**src/rtl/memshare_alloc_seq_issuer.sv**
```systemverilog
// memshare_alloc_seq_issuer
// Buffers tracked request patterns from the arrival-requestor profiler and
// replays each one downstream as 1..MAX_SEQ allocation-sequence beats over a
// valid/ready handshake. Illegal and overflowing pushes are dropped and
// recorded in sticky error flags.
module memshare_alloc_seq_issuer #(
  parameter int RQST_NUM    = 5,
  parameter int TRACK_DEPTH = 4,
  parameter int MAX_SEQ     = 2,
  parameter int DRC_NUM     = 3
) (
  input  logic                sys_clk,
  input  logic                rst,
  input  logic                prof_wr_en,
  input  logic [RQST_NUM-1:0] prof_rqst_pattern,
  input  logic [1:0]          prof_drc,
  input  logic [1:0]          prof_seq_num,
  output logic                prof_full,
  output logic                alloc_valid,
  input  logic                alloc_ready,
  output logic [RQST_NUM-1:0] alloc_pattern,
  output logic [1:0]          alloc_drc,
  output logic                alloc_seq_id,
  output logic                alloc_last,
  output logic [2:0]          track_cnt,
  output logic                ovf_err,
  output logic                drc_err
);

  localparam int         PTR_W   = (TRACK_DEPTH > 1) ? $clog2(TRACK_DEPTH) : 1;
  localparam logic [2:0] DEPTH_C = 3'(TRACK_DEPTH);
  localparam logic [2:0] DRC_LIM = 3'(DRC_NUM);
  localparam logic [2:0] SEQ_LIM = 3'(MAX_SEQ);

  typedef enum logic {
    IDLE  = 1'b0,
    ISSUE = 1'b1
  } state_t;

  // Circular pointer advance that also works for non-power-of-two depths.
  function automatic logic [PTR_W-1:0] next_ptr(input logic [PTR_W-1:0] p);
    return (p == PTR_W'(TRACK_DEPTH - 1)) ? '0 : p + 1'b1;
  endfunction

  state_t              state_q, state_d;

  logic [RQST_NUM-1:0] pat_mem_q [TRACK_DEPTH];
  logic [RQST_NUM-1:0] pat_mem_d [TRACK_DEPTH];
  logic [1:0]          drc_mem_q [TRACK_DEPTH];
  logic [1:0]          drc_mem_d [TRACK_DEPTH];
  logic [1:0]          seq_mem_q [TRACK_DEPTH];
  logic [1:0]          seq_mem_d [TRACK_DEPTH];

  logic [PTR_W-1:0]    rd_ptr_q, rd_ptr_d;
  logic [PTR_W-1:0]    wr_ptr_q, wr_ptr_d;
  logic [2:0]          cnt_q, cnt_d;

  // Output stage: the entry currently being replayed.
  logic [RQST_NUM-1:0] out_pat_q, out_pat_d;
  logic [1:0]          out_drc_q, out_drc_d;
  logic [1:0]          out_seq_num_q, out_seq_num_d;
  logic                seq_cnt_q, seq_cnt_d;

  logic                ovf_err_q, ovf_err_d;
  logic                drc_err_q, drc_err_d;

  logic                entry_legal;
  logic                buf_full;
  logic                push;
  logic                pop;
  logic                beat_last;

  // Push qualification: legality is judged before fullness so an illegal
  // push at full is reported only as a DRC error.
  always_comb begin
    entry_legal = ({1'b0, prof_drc} < DRC_LIM) &&
                  (prof_seq_num != 2'd0) &&
                  ({1'b0, prof_seq_num} <= SEQ_LIM);
    buf_full    = (cnt_q == DEPTH_C);
    push        = prof_wr_en && entry_legal && !buf_full;
    beat_last   = ({1'b0, seq_cnt_q} == (out_seq_num_q - 2'd1));
  end

  // FSM next state and output-stage load; the next entry is popped on the
  // same edge as the last beat's handshake so entries issue without bubbles.
  always_comb begin
    state_d       = state_q;
    pop           = 1'b0;
    out_pat_d     = out_pat_q;
    out_drc_d     = out_drc_q;
    out_seq_num_d = out_seq_num_q;
    seq_cnt_d     = seq_cnt_q;

    case (state_q)
      IDLE: begin
        if (cnt_q != 3'd0) begin
          pop     = 1'b1;
          state_d = ISSUE;
        end
      end
      ISSUE: begin
        if (alloc_ready) begin
          if (!beat_last) begin
            seq_cnt_d = seq_cnt_q + 1'b1;
          end else if (cnt_q != 3'd0) begin
            pop = 1'b1;
          end else begin
            state_d = IDLE;
          end
        end
      end
      default: state_d = IDLE;
    endcase

    if (pop) begin
      out_pat_d     = pat_mem_q[rd_ptr_q];
      out_drc_d     = drc_mem_q[rd_ptr_q];
      out_seq_num_d = seq_mem_q[rd_ptr_q];
      seq_cnt_d     = 1'b0;
    end
  end

  // Circular buffer write, pointer advance and occupancy count.
  always_comb begin
    pat_mem_d = pat_mem_q;
    drc_mem_d = drc_mem_q;
    seq_mem_d = seq_mem_q;
    wr_ptr_d  = wr_ptr_q;
    rd_ptr_d  = rd_ptr_q;
    cnt_d     = cnt_q + {2'b00, push} - {2'b00, pop};

    if (push) begin
      pat_mem_d[wr_ptr_q] = prof_rqst_pattern;
      drc_mem_d[wr_ptr_q] = prof_drc;
      seq_mem_d[wr_ptr_q] = prof_seq_num;
      wr_ptr_d            = next_ptr(wr_ptr_q);
    end
    if (pop) begin
      rd_ptr_d = next_ptr(rd_ptr_q);
    end
  end

  // Sticky error flags, cleared only by reset.
  always_comb begin
    ovf_err_d = ovf_err_q | (prof_wr_en & entry_legal & buf_full);
    drc_err_d = drc_err_q | (prof_wr_en & ~entry_legal);
  end

  // State registers; reset flushes the buffer and zeroes every output.
  always_ff @(posedge sys_clk or posedge rst) begin
    if (rst) begin
      state_q       <= IDLE;
      rd_ptr_q      <= '0;
      wr_ptr_q      <= '0;
      cnt_q         <= '0;
      out_pat_q     <= '0;
      out_drc_q     <= '0;
      out_seq_num_q <= '0;
      seq_cnt_q     <= 1'b0;
      ovf_err_q     <= 1'b0;
      drc_err_q     <= 1'b0;
      for (int i = 0; i < TRACK_DEPTH; i++) begin
        pat_mem_q[i] <= '0;
        drc_mem_q[i] <= '0;
        seq_mem_q[i] <= '0;
      end
    end else begin
      state_q       <= state_d;
      rd_ptr_q      <= rd_ptr_d;
      wr_ptr_q      <= wr_ptr_d;
      cnt_q         <= cnt_d;
      out_pat_q     <= out_pat_d;
      out_drc_q     <= out_drc_d;
      out_seq_num_q <= out_seq_num_d;
      seq_cnt_q     <= seq_cnt_d;
      ovf_err_q     <= ovf_err_d;
      drc_err_q     <= drc_err_d;
      pat_mem_q     <= pat_mem_d;
      drc_mem_q     <= drc_mem_d;
      seq_mem_q     <= seq_mem_d;
    end
  end

  // Output mapping.
  always_comb begin
    alloc_valid   = (state_q == ISSUE);
    alloc_pattern = out_pat_q;
    alloc_drc     = out_drc_q;
    alloc_seq_id  = seq_cnt_q;
    alloc_last    = (state_q == ISSUE) && beat_last;
    prof_full     = buf_full;
    track_cnt     = cnt_q;
    ovf_err       = ovf_err_q;
    drc_err       = drc_err_q;
  end

endmodule
```
**config.mk**
```make
export PLATFORM = asap7
export DESIGN_NAME = memshare_alloc_seq_issuer
export DESIGN_NICKNAME = d
export VERILOG_FILES = /design/src/rtl/memshare_alloc_seq_issuer.sv
export SDC_FILE = /design/constraint.sdc
export NUM_CORES = 1
export LEC_CHECK = 0
export ABC_CLOCK_PERIOD_IN_PS = 360
export BUFFER_PORTS_ARGS = -buffer_cell BUFx2_ASAP7_75t_R
export CORE_UTILIZATION = 45
export CORNER = BC
export CTS_CLUSTER_DIAMETER = 15
export DETAILED_ROUTE_END_ITERATION = 10
export PLACE_DENSITY = 0.7
export SYNTH_ARGS = -nofsm -noshare
export SYNTH_HDL_FRONTEND = slang
export SYNTH_SLANG_ARGS = --single-unit
```
**constraint.sdc**
```tcl
# times in ps, capacitances in fF
create_clock -name sys_clk -period 360 [get_ports sys_clk]
set_clock_uncertainty 10 [all_clocks]
set_input_delay 18 -clock sys_clk [delete_from_list [all_inputs] [get_ports sys_clk]]
set_output_delay 18 -clock sys_clk [all_outputs]
set_load 2 [all_outputs]
```
==> qor.csv, run 1 <==
stage,metric,value,unit
global_routing,grt_pass1_wl,1200,µm
sta,period_needed,275,ps
setup_path,cp_num_buf_inv,0,
global_routing,grt_pass1_vias,2621,
power_and_ir_drop,cellPowerDensity,17100,nW/µm²
die,dieArea,138,µm²
clock_network,root_buffer,BUFx2,
die,coreArea,91.9,µm²
clock_network,cts_buffers,5,
clock_network,cts_resized,0,
routing,firstDrtPassIters,2,
setup_path,reg2reg_to,track_cnt[2]$_DFF_PP0_,
clock_network,clk_path_buf_depth,2,
sta,setup_tns,0,ps
sta,fmaxAchievable,3.63,GHz
layout,fin_area,49.7,µm²
sta,worstMarginPinSlew,145,ps
setup_path,r2r_start,alloc_seq_id$_DFFE_PP0P_,
routing,drc,0,
routing,wl,679,µm
die,initial_core_util,46.7,%
synthesis,ys_ff_latch,56,
synthesis,yosysSeqAreaShare,49.5,%
synthesis,synth_cell_types,30,
routing,viasPerCell,5.88,
global_routing,grt_use_total,6.65,%
setup_path,cp.depth,8,
die,io_pins,29,
setup_path,end_kind,register,
layout,multi_input_area,17.6,µm²
die,rows,35,
synthesis,yosys_warnings,1,
flow_run,cap_violations,0,
setup_path,crit_type,reg2reg,
outcome,status,completed,
clock_network,worstSkewPairLatency,43,ps
setup_path,critPathTopFamily,XOR/XNOR gates,
placed_design,portBuffers,28,
routing,wire_per_inst,1.51,µm
power_and_ir_drop,ir_worst_vdd,3.23,mV
sta,slew_viol_final,0,
placed_design,placed_cell_area,47.5,µm²
layout,nets,393,
layout,areaGrowthSynthToFinish,15.9,%
sta,rsz0062_at_grt,no,
clock_network,cts_setup_buffers,0,
clock_network,htreeDepth,2,
sta,setup_slack,84.9,ps
synthesis,synth_area,42.9,µm²
global_routing,grt_max_degree,57,
setup_path,crit_slowest_cell,DFFASRHQNx1,
die,die_h,11.8,µm
hold_path,hp-class,in2reg,
synthesis,avgSynthCellArea,0.154,µm²
setup_path,critPathMaxStageDelay,63,ps
setup_path,crit_path_start_kind,register,
placed_design,pre_cts_slack,88.6,ps
setup_path,crit_chain,AO211x2 > OA31x2 > NAND3x2 > XNOR2x2 > NOR2x1 > FAx1 > XNOR2x2 > XNOR2x2,
setup_path,cpMostUsedCell,XNOR2x2,
routing,drtIter0Drc,86,
setup_path,ff2ff_setup_slack,85,ps
power_and_ir_drop,p_leak,0.0267,µW
setup_path,r2r_cells,8,
sta,period_share,76.4,%
routing,route.antenna.remaining_nets,0,
setup_path,critPathMaxFanout,10,
routing,route.vias.total,2648,
global_routing,grt-ovfl-total,0,
setup_path,worstPathRequired,384,ps
layout,layout_common_cells,"DFFASRHQNx1 (56), TIEHIx1 (56), BUFx2 (56)",
setup_path,crit_end,track_cnt[2]$_DFF_PP0_,
layout,drive_gt1_share,37.9,%
layout,fillers,522,
sta,hold_viol,0,
sta,max_slew_margin,54.7,%
setup_path,crit_start,alloc_seq_id$_DFFE_PP0P_,
layout,diodes,0,
placed_design,gp_congestion,0.544,
die,die_x,11.8,µm
synthesis,syn_inst,279,
placed_design,dp_hpwl,461,µm
layout,seq_area,21.2,µm²
clock_network,cts_tree,done,
clock_network,clkSinkCount,56,
clock_network,clkTransAtPathRegs,35,ps
setup_path,cp_data_arrival_time,299,ps
sta,setup_violations,0,
[cell usage after synthesis (all sizes together)]
cell / n / area share, %
OA211: 18 / 4.9
FA: 1 / 0.48
AND3: 6 / 1.3
NAND2: 51 / 11
OAI21: 1 / 0.27
NOR2: 2 / 0.41
OR4: 4 / 0.95
AND2: 11 / 2.2
OR3: 1 / 0.24
XNOR2: 8 / 3.0
DFFASRHQN: 56 / 49
OA21: 36 / 8.6
XOR2: 1 / 0.41
AO21: 13 / 2.7
AO211: 1 / 0.54
OR2: 1 / 0.20
TIEHI: 1 / 0.10
AOI21: 9 / 2.4
INV: 42 / 4.5
NAND3: 2 / 1.1
BUF: 13 / 4.8
OA31: 1 / 0.51
[through the flow]
stage	util [%]	power (µW)	hold WS, ps	std cells
2_1_floorplan	-	719	10.9	334
3_3_place_gp	51.7	739	25.6	421
3_5_place_dp	51.7	743	26.0	421
4_1_cts	54.1	852	1.87	450
5_1_grt	54.1	879	1.75	450
6_report	54.1	849	3.50	450
[logic make-up (layout without fill, tap and decap cells)]
family / Yosys count / count (layout) / synth area share (%)
AND/OR/NAND/NOR: 78 / 78 / 17.3
other: 1 / 56 / 0.102
buffers and inverters: 55 / 101 / 9.34
adder cells (fa/ha/maj): 1 / 1 / 0.476
AO/OA/AOI/OAI: 79 / 79 / 19.9
XOR/XNOR: 9 / 9 / 3.43
flip-flops: 56 / 56 / 49.5
[report_power, final]
group	switching (µW)	internal, µW
Clock	69.9	38.6
Combinational	123	180
Sequential	75.9	362
Total	269	580
[worst reg2reg max path, stage delays in order, from the launching register on]
cell         delay, ps
DFFASRHQNx1         63
AO211x2             21
OA31x2              28
NAND3x2             31
XNOR2x2             33
NOR2x1              11
FAx1                21
XNOR2x2             29
XNOR2x2             20
[metal layers]
metal	wire length [µm]	global-route usage, %	share of wire, %
M2	262	15.0	39
M6	0	0	0
M4	57	1.49	8.4
M5	25	2.48	3.7
M3	333	13.6	49
M7	0	0	0
[area by class of cell]
cell class              instances  share of cell area [%]
repair buffers                 51                    7.54
flip-flops and latches         56                    42.7
tie cells                      56                    4.93
well taps                      70                    4.11
inverters                      42                    3.90
multi-input cells             167                    35.5
clock buffers                   8                    1.38
[how the worst min path moves through the flow]
| stage | endpoint | startpoint | slack [ps] | cells after the start |
|---|---|---|---|---|
| 2_1_floorplan | drc_err$_DFF_PP0_ | prof_wr_en | 11 | 1 |
| 3_3_place_gp | drc_err$_DFF_PP0_ | prof_wr_en | 26 | 2 |
| 3_5_place_dp | drc_err$_DFF_PP0_ | prof_wr_en | 26 | 2 |
| 4_1_cts | ovf_err$_DFF_PP0_ | prof_seq_num[1] | 2 | 4 |
| 5_1_grt | pat_mem_q[12]$_DFFE_PP0P_ | prof_rqst_pattern[2] | 2 | 4 |
| 6_report | ovf_err$_DFF_PP0_ | prof_wr_en | 3 | 4 |
[flip-flops by register name, summed over array words and instances, names as in the netlist]
register       flops
alloc_drc          2
alloc_pattern      5
alloc_seq_id       1
alloc_valid        1
drc_err            1
drc_mem_q          8
out_seq_num_q      2
ovf_err            1
pat_mem_q         20
rd_ptr_q           2
seq_mem_q          8
track_cnt          3
wr_ptr_q           2
[timing repair]
item,4_1_cts,5_1_grt
endpoints found under the setup margin,0,0
hold buffers,21,0
hold endpoints to repair,44,0
(Power assumes the default switching activity.)
==> run 2, diff against run 1 <==
--- a/config.mk
+++ b/config.mk
@@ -5,7 +5,7 @@
 export SDC_FILE = /design/constraint.sdc
 export NUM_CORES = 1
 export LEC_CHECK = 0
-export ABC_CLOCK_PERIOD_IN_PS = 360
+export ABC_CLOCK_PERIOD_IN_PS = 265
 export BUFFER_PORTS_ARGS = -buffer_cell BUFx2_ASAP7_75t_R
 export CORE_UTILIZATION = 45
 export CORNER = BC
==> constraint.sdc (replaced) <==
# times in ps, capacitances in fF
create_clock -name sys_clk -period 265 [get_ports sys_clk]
set_clock_uncertainty 10 [all_clocks]
set_input_delay 13.25 -clock sys_clk [delete_from_list [all_inputs] [get_ports sys_clk]]
set_output_delay 13.25 -clock sys_clk [all_outputs]
set_load 2 [all_outputs]
==> qor.csv, run 2 (synthesis gave the netlist of run 1 again) <==
stage,metric,value,unit
clock_network,cts_tree,done,
sta,setup_slack,7.80,ps
power_and_ir_drop,p_switching,369,µW
setup_path,r2r_start,alloc_seq_id$_DFFE_PP0P_,
power_and_ir_drop,p_comb_share,37.0,%
sta,fin_hold_ws,-11.4,ps
sta,max_slew_margin,49.5,%
sta,rsz0062_at_grt,no,
sta,worstMarginPinSlew,162,ps
flow_run,cap_violations,0,
sta,period_share,97.1,%
die,io_pins,29,
setup_path,end_kind,register,
clock_network,root_buffer,BUFx2,
sta,slew_viol_final,0,
power_and_ir_drop,p_sw_share,31.3,%
setup_path,critPathMaxFanout,6,
layout,nets,412,
clock_network,clk_path_buf_depth,2,
layout,areaGrowthSynthToFinish,19.3,%
power_and_ir_drop,cellPowerDensity,23000,nW/µm²
setup_path,r2r_cells,8,
global_routing,grt_max_degree,57,
layout,largest_reg_flops,20,
setup_path,worstPathRequired,288,ps
routing,wire_per_inst,1.49,µm
die,die_x,11.8,µm
setup_path,crit_slowest_cell,DFFASRHQNx1,
die,dieArea,138,µm²
clock_network,worstSkewPairLatency,43,ps
clock_network,cts_buffers,5,
layout,regMostFlops,pat_mem_q,
sta,hold_viol,5,
setup_path,ff2ff_setup_slack,8,ps
power_and_ir_drop,pwr-share-seq,50.2,%
routing,viasPerCell,5.81,
layout,diodes,0,
setup_path,crit_path_start_kind,register,
layout,fin_util,55.7,%
hold_path,hp-class,in2async,
placed_design,gp_congestion,0.533,
clock_network,clkTransAtPathRegs,33,ps
setup_path,crit_type,reg2reg,
placed_design,dp_hpwl,461,µm
clock_network,htreeDepth,2,
sta,period_needed,257,ps
routing,wl,697,µm
outcome,status,finished with violations,
sta,setup_tns,0,ps
power_and_ir_drop,p_leak,0.0282,µW
global_routing,grt_pass1_wl,1170,µm
routing,route.vias.total,2719,
placed_design,portBuffers,28,
routing,route.antenna.remaining_nets,0,
die,coreArea,91.9,µm²
routing,firstDrtPassIters,4,
outcome,violations,negative hold slack,
sta,fmaxAchievable,3.89,GHz
placed_design,pre_cts_slack,11.5,ps
setup_path,cp_data_arrival_time,280,ps
clock_network,clkSinkCount,56,
die,initial_core_util,46.7,%
clock_network,cts_resized,0,
layout,largestRegisters,"pat_mem_q: 20 flops, drc_mem_q: 8 flops, seq_mem_q: 8 flops",
global_routing,grt_pass1_vias,2562,
routing,drc,0,
layout,final_common_cell,BUFx2,
routing,drtIter0Drc,86,
power_and_ir_drop,intPower,809,µW
layout,layout_common_cells,"BUFx2 (67), DFFASRHQNx1 (56), TIEHIx1 (56)",
setup_path,reg2reg_to,track_cnt[2]$_DFF_PP0_,
setup_path,crit_chain,AO211x2 > OA31x2 > NAND3x2 > XNOR2x2 > NOR2x1 > FAx1 > XNOR2x2 > XNOR2x2,
die,rows,35,
power_and_ir_drop,ir_worst_vdd,4.46,mV
setup_path,cpMostUsedCell,XNOR2x2,
global_routing,grt_use_total,6.52,%
layout,drive_gt1_share,40.7,%
global_routing,grt-ovfl-total,0,
setup_path,critPathMaxStageDelay,62,ps
sta,setup_violations,0,
power_and_ir_drop,p_clk_share,12.8,%
die,die_h,11.8,µm
## run 2: layout make-up
type	count	area [µm²]
multi-input cells	167	17.6
fillers	504	40.7
well taps	70	2.04
flip-flops and latches	56	21.2
tie cells	56	2.45
inverters	42	1.94
clock buffers	7	0.671
repair buffers	70	5.23
## run 2: critical path, delay by kind of cell (launching register included)
family                     cells  cell delay [ps]
AOI/OAI and AO/OA              2               60
xor gates and xnor gates       3               73
adders and majority gates      1               20
DFF                            1               62
and+or+nand+nor                2               21
## run 2: layer usage
layer,up-vias,track usage (%),part of all wire (%),routed length (µm)
M5,0,2.27,3.2,22
M1,1071,-,-,-
M7,-,0,0,0
M2,1522,14.3,39,269
M3,105,13.6,51,354
M4,21,1.64,7.2,50
M6,0,0,0,0
## run 2: per-stage QoR
stage / area, µm² / total power (µW) / instances
after floorplan: 45.3 / 977 / 334
after global placement: 48.1 / 1010 / 428
after detailed placement: 48.1 / 1020 / 428
after CTS: 51.0 / 1180 / 466
after global routing: 51.2 / 1220 / 468
final: 51.2 / 1180 / 468
## run 2: how the worst max path moves through the flow
| stage | from | endpoint | slack [ps] | cells after the start |
|---|---|---|---|---|
| 5_1_grt | alloc_seq_id$_DFFE_PP0P_ | track_cnt[2]$_DFF_PP0_ | 2 | 8 |
| 3_5_place_dp | alloc_seq_id$_DFFE_PP0P_ | track_cnt[2]$_DFF_PP0_ | 11 | 8 |
| 2_1_floorplan | alloc_seq_id$_DFFE_PP0P_ | track_cnt[2]$_DFF_PP0_ | 3 | 8 |
| 6_report | alloc_seq_id$_DFFE_PP0P_ | track_cnt[2]$_DFF_PP0_ | 8 | 8 |
| 4_1_cts | alloc_seq_id$_DFFE_PP0P_ | track_cnt[2]$_DFF_PP0_ | 9 | 8 |
| 3_3_place_gp | alloc_seq_id$_DFFE_PP0P_ | track_cnt[2]$_DFF_PP0_ | 15 | 8 |
## run 2: what timing repair did
action                                 CTS  global route
endpoints found under the hold margin   96             5
setup endpoints to repair                0             0
hold buffers                            31             2
setup buffers                            0             0
## run 2: power groups by stage
stage / Sequential (µW) / Clock (µW) / Combinational (µW)
5_1_grt: 601 / 161 / 458
2_1_floorplan: 596 / 0 / 381
3_3_place_gp: 600 / 0 / 410
6_report: 592 / 151 / 436
4_1_cts: 592 / 153 / 436
3_5_place_dp: 602 / 0 / 413
==> run 3, diff against run 2 <==
--- a/config.mk
+++ b/config.mk
@@ -5,8 +5,9 @@
 export SDC_FILE = /design/constraint.sdc
 export NUM_CORES = 1
 export LEC_CHECK = 0
-export ABC_CLOCK_PERIOD_IN_PS = 265
+export ABC_CLOCK_PERIOD_IN_PS = 270
 export BUFFER_PORTS_ARGS = -buffer_cell BUFx2_ASAP7_75t_R
+export CAP_MARGIN = 5
 export CORE_UTILIZATION = 45
 export CORNER = BC
 export CTS_CLUSTER_DIAMETER = 15
==> constraint.sdc (replaced) <==
# times in ps, capacitances in fF
create_clock -name sys_clk -period 270 [get_ports sys_clk]
set_clock_uncertainty 10 [all_clocks]
set_input_delay 13.5 -clock sys_clk [delete_from_list [all_inputs] [get_ports sys_clk]]
set_output_delay 13.5 -clock sys_clk [all_outputs]
set_load 2 [all_outputs]
==> qor.csv, run 3 (synthesis gave the netlist of run 1 again) <==
stage,metric,value,unit
clock_network,cts_buffers,5,
hold_path,hp-class,in2async,
clock_network,worstSkewPairLatency,44,ps
routing,drtIter0Drc,41,
sta,max_slew_margin,58.6,%
routing,viasPerCell,5.80,
setup_path,cp_num_buf_inv,0,
layout,multi_input_area,17.6,µm²
setup_path,cp_data_arrival_time,284,ps
power_and_ir_drop,p_comb_share,36.7,%
layout,final_common_cell,BUFx2,
die,coreArea,91.9,µm²
setup_path,crit_type,reg2reg,
global_routing,grt_pass1_vias,2687,
setup_path,crit_path_start_kind,register,
sta,worstMarginPinSlew,132,ps
placed_design,portBuffers,28,
outcome,violations,negative hold slack,
power_and_ir_drop,ir_worst_vdd,4.89,mV
layout,fillers,493,
sta,fmaxAchievable,3.88,GHz
sta,rsz0062_at_grt,no,
layout,layout_common_cells,"BUFx2 (69), DFFASRHQNx1 (56), TIEHIx1 (56)",
sta,fin_hold_ws,-0.0420,ps
clock_network,clkTransAtPathRegs,38,ps
power_and_ir_drop,power,1170,µW
layout,diodes,0,
die,dieArea,138,µm²
clock_network,clk_path_buf_depth,2,
global_routing,grt_use_total,6.62,%
layout,drive_gt1_share,41.1,%
power_and_ir_drop,p_sw_share,32.1,%
layout,areaGrowthSynthToFinish,19.8,%
power_and_ir_drop,intPower,796,µW
sta,hold_viol,1,
setup_path,end_kind,register,
setup_path,worstPathRequired,296,ps
global_routing,grt-ovfl-total,0,
placed_design,pre_cts_slack,15.7,ps
layout,nets,414,
sta,slew_viol_final,0,
flow_run,cap_violations,0,
layout,fin_util,56.0,%
global_routing,grt_pass1_wl,1200,µm
setup_path,critPathMaxStageDelay,63,ps
power_and_ir_drop,cellPowerDensity,22800,nW/µm²
clock_network,cts_resized,0,
sta,setup_violations,0,
routing,firstDrtPassIters,2,
clock_network,clkSinkCount,56,
sta,setup_tns,0,ps
setup_path,crit_slowest_cell,DFFASRHQNx1,
power_and_ir_drop,pwr-share-seq,49.7,%
sta,period_needed,258,ps
die,io_pins,29,
routing,wire_per_inst,1.50,µm
outcome,status,finished with violations,
sta,period_share,95.5,%
clock_network,root_buffer,BUFx2,
die,die_x,11.8,µm
power_and_ir_drop,p_clk_share,13.6,%
routing,drc,0,
layout,largestRegisters,"pat_mem_q: 20 flops, drc_mem_q: 8 flops, seq_mem_q: 8 flops",
placed_design,dp_hpwl,471,µm
sta,setup_slack,12.1,ps
setup_path,cpMostUsedCell,XNOR2x2,
power_and_ir_drop,p_leak,0.0284,µW
routing,wl,705,µm
routing,route.vias.total,2732,
layout,largest_reg_flops,20,
setup_path,critPathMaxFanout,6,
die,die_h,11.8,µm
clock_network,htreeDepth,2,
placed_design,gp_congestion,0.526,
routing,route.antenna.remaining_nets,0,
global_routing,grt_max_degree,57,
power_and_ir_drop,p_switching,376,µW
setup_path,crit_chain,AO211x2 > OA31x2 > NAND3x2 > XNOR2x2 > NOR2x1 > FAx1 > XNOR2x2 > XNOR2x2,
setup_path,critPathTopFamily,XOR/XNOR gates,
die,initial_core_util,46.7,%
layout,seq_area,21.2,µm²
die,rows,35,
clock_network,cts_tree,done,
layout,regMostFlops,pat_mem_q,
[run 3: cell type report]
| class | count | area share, % |
|---|---|---|
| tie cells | 56 | 4.76 |
| clock inverters | 2 | 0.312 |
| repair buffers | 72 | 10.4 |
| well taps | 70 | 3.97 |
| flip-flops and latches | 56 | 41.3 |
| multi-input cells | 167 | 34.3 |
| inverters | 42 | 3.77 |
| clock buffers | 6 | 1.16 |
[run 3: repair_timing]
| action | CTS | global route |
|---|---|---|
| setup buffers | 0 | 0 |
| endpoints found under the hold margin | 96 | 1 |
| hold buffers | 35 | 1 |
[run 3: power by group through the flow]
| stage | sequential [µW] | combinational [µW] | clock (µW) |
|---|---|---|---|
| floorplan | 585 | 374 | 0 |
| global placement | 592 | 395 | 0 |
| detailed placement | 593 | 400 | 0 |
| CTS | 583 | 429 | 161 |
| global route | 591 | 453 | 167 |
| finish | 583 | 430 | 159 |
[run 3: final timing paths]
kind                                         startpoint                      endpoint  slack (ps)  cells after the start
hold / removal                                      rst      alloc_seq_id$_DFFE_PP0P_       -0.04                      4
setup reg to reg               alloc_seq_id$_DFFE_PP0P_        track_cnt[2]$_DFF_PP0_          12                      8
hold reg to reg            alloc_pattern[2]$_DFFE_PP0P_  alloc_pattern[2]$_DFFE_PP0P_          30                      1
min in group sys_clk                        alloc_ready      alloc_seq_id$_DFFE_PP0P_           1                      5
setup / recovery               alloc_seq_id$_DFFE_PP0P_        track_cnt[2]$_DFF_PP0_          12                      8
max in group asynchronous                           rst     pat_mem_q[19]$_DFFE_PP0P_         213                      4
[run 3: worst min-delay path: stages]
cell and delay (ps):
BUFx2 10, BUFx2 12, INVx1 5, BUFx3 45
[run 3: layer usage]
layer / vias up / wire length [µm] / global-route usage [%]
M7: - / 0 / 0
M6: 0 / 0 / 0
M5: 0 / 21 / 2.03
M4: 20 / 51 / 1.49
M3: 107 / 359 / 14.0
M2: 1529 / 273 / 14.8
M1: 1076 / - / -
[run 3: per-stage QoR]
stage / area [µm²] / cells
finish: 51.4 / 471
global route: 51.4 / 471
CTS: 51.3 / 470
detailed placement: 48.0 / 427
global placement: 48.0 / 427
floorplan: 45.3 / 334
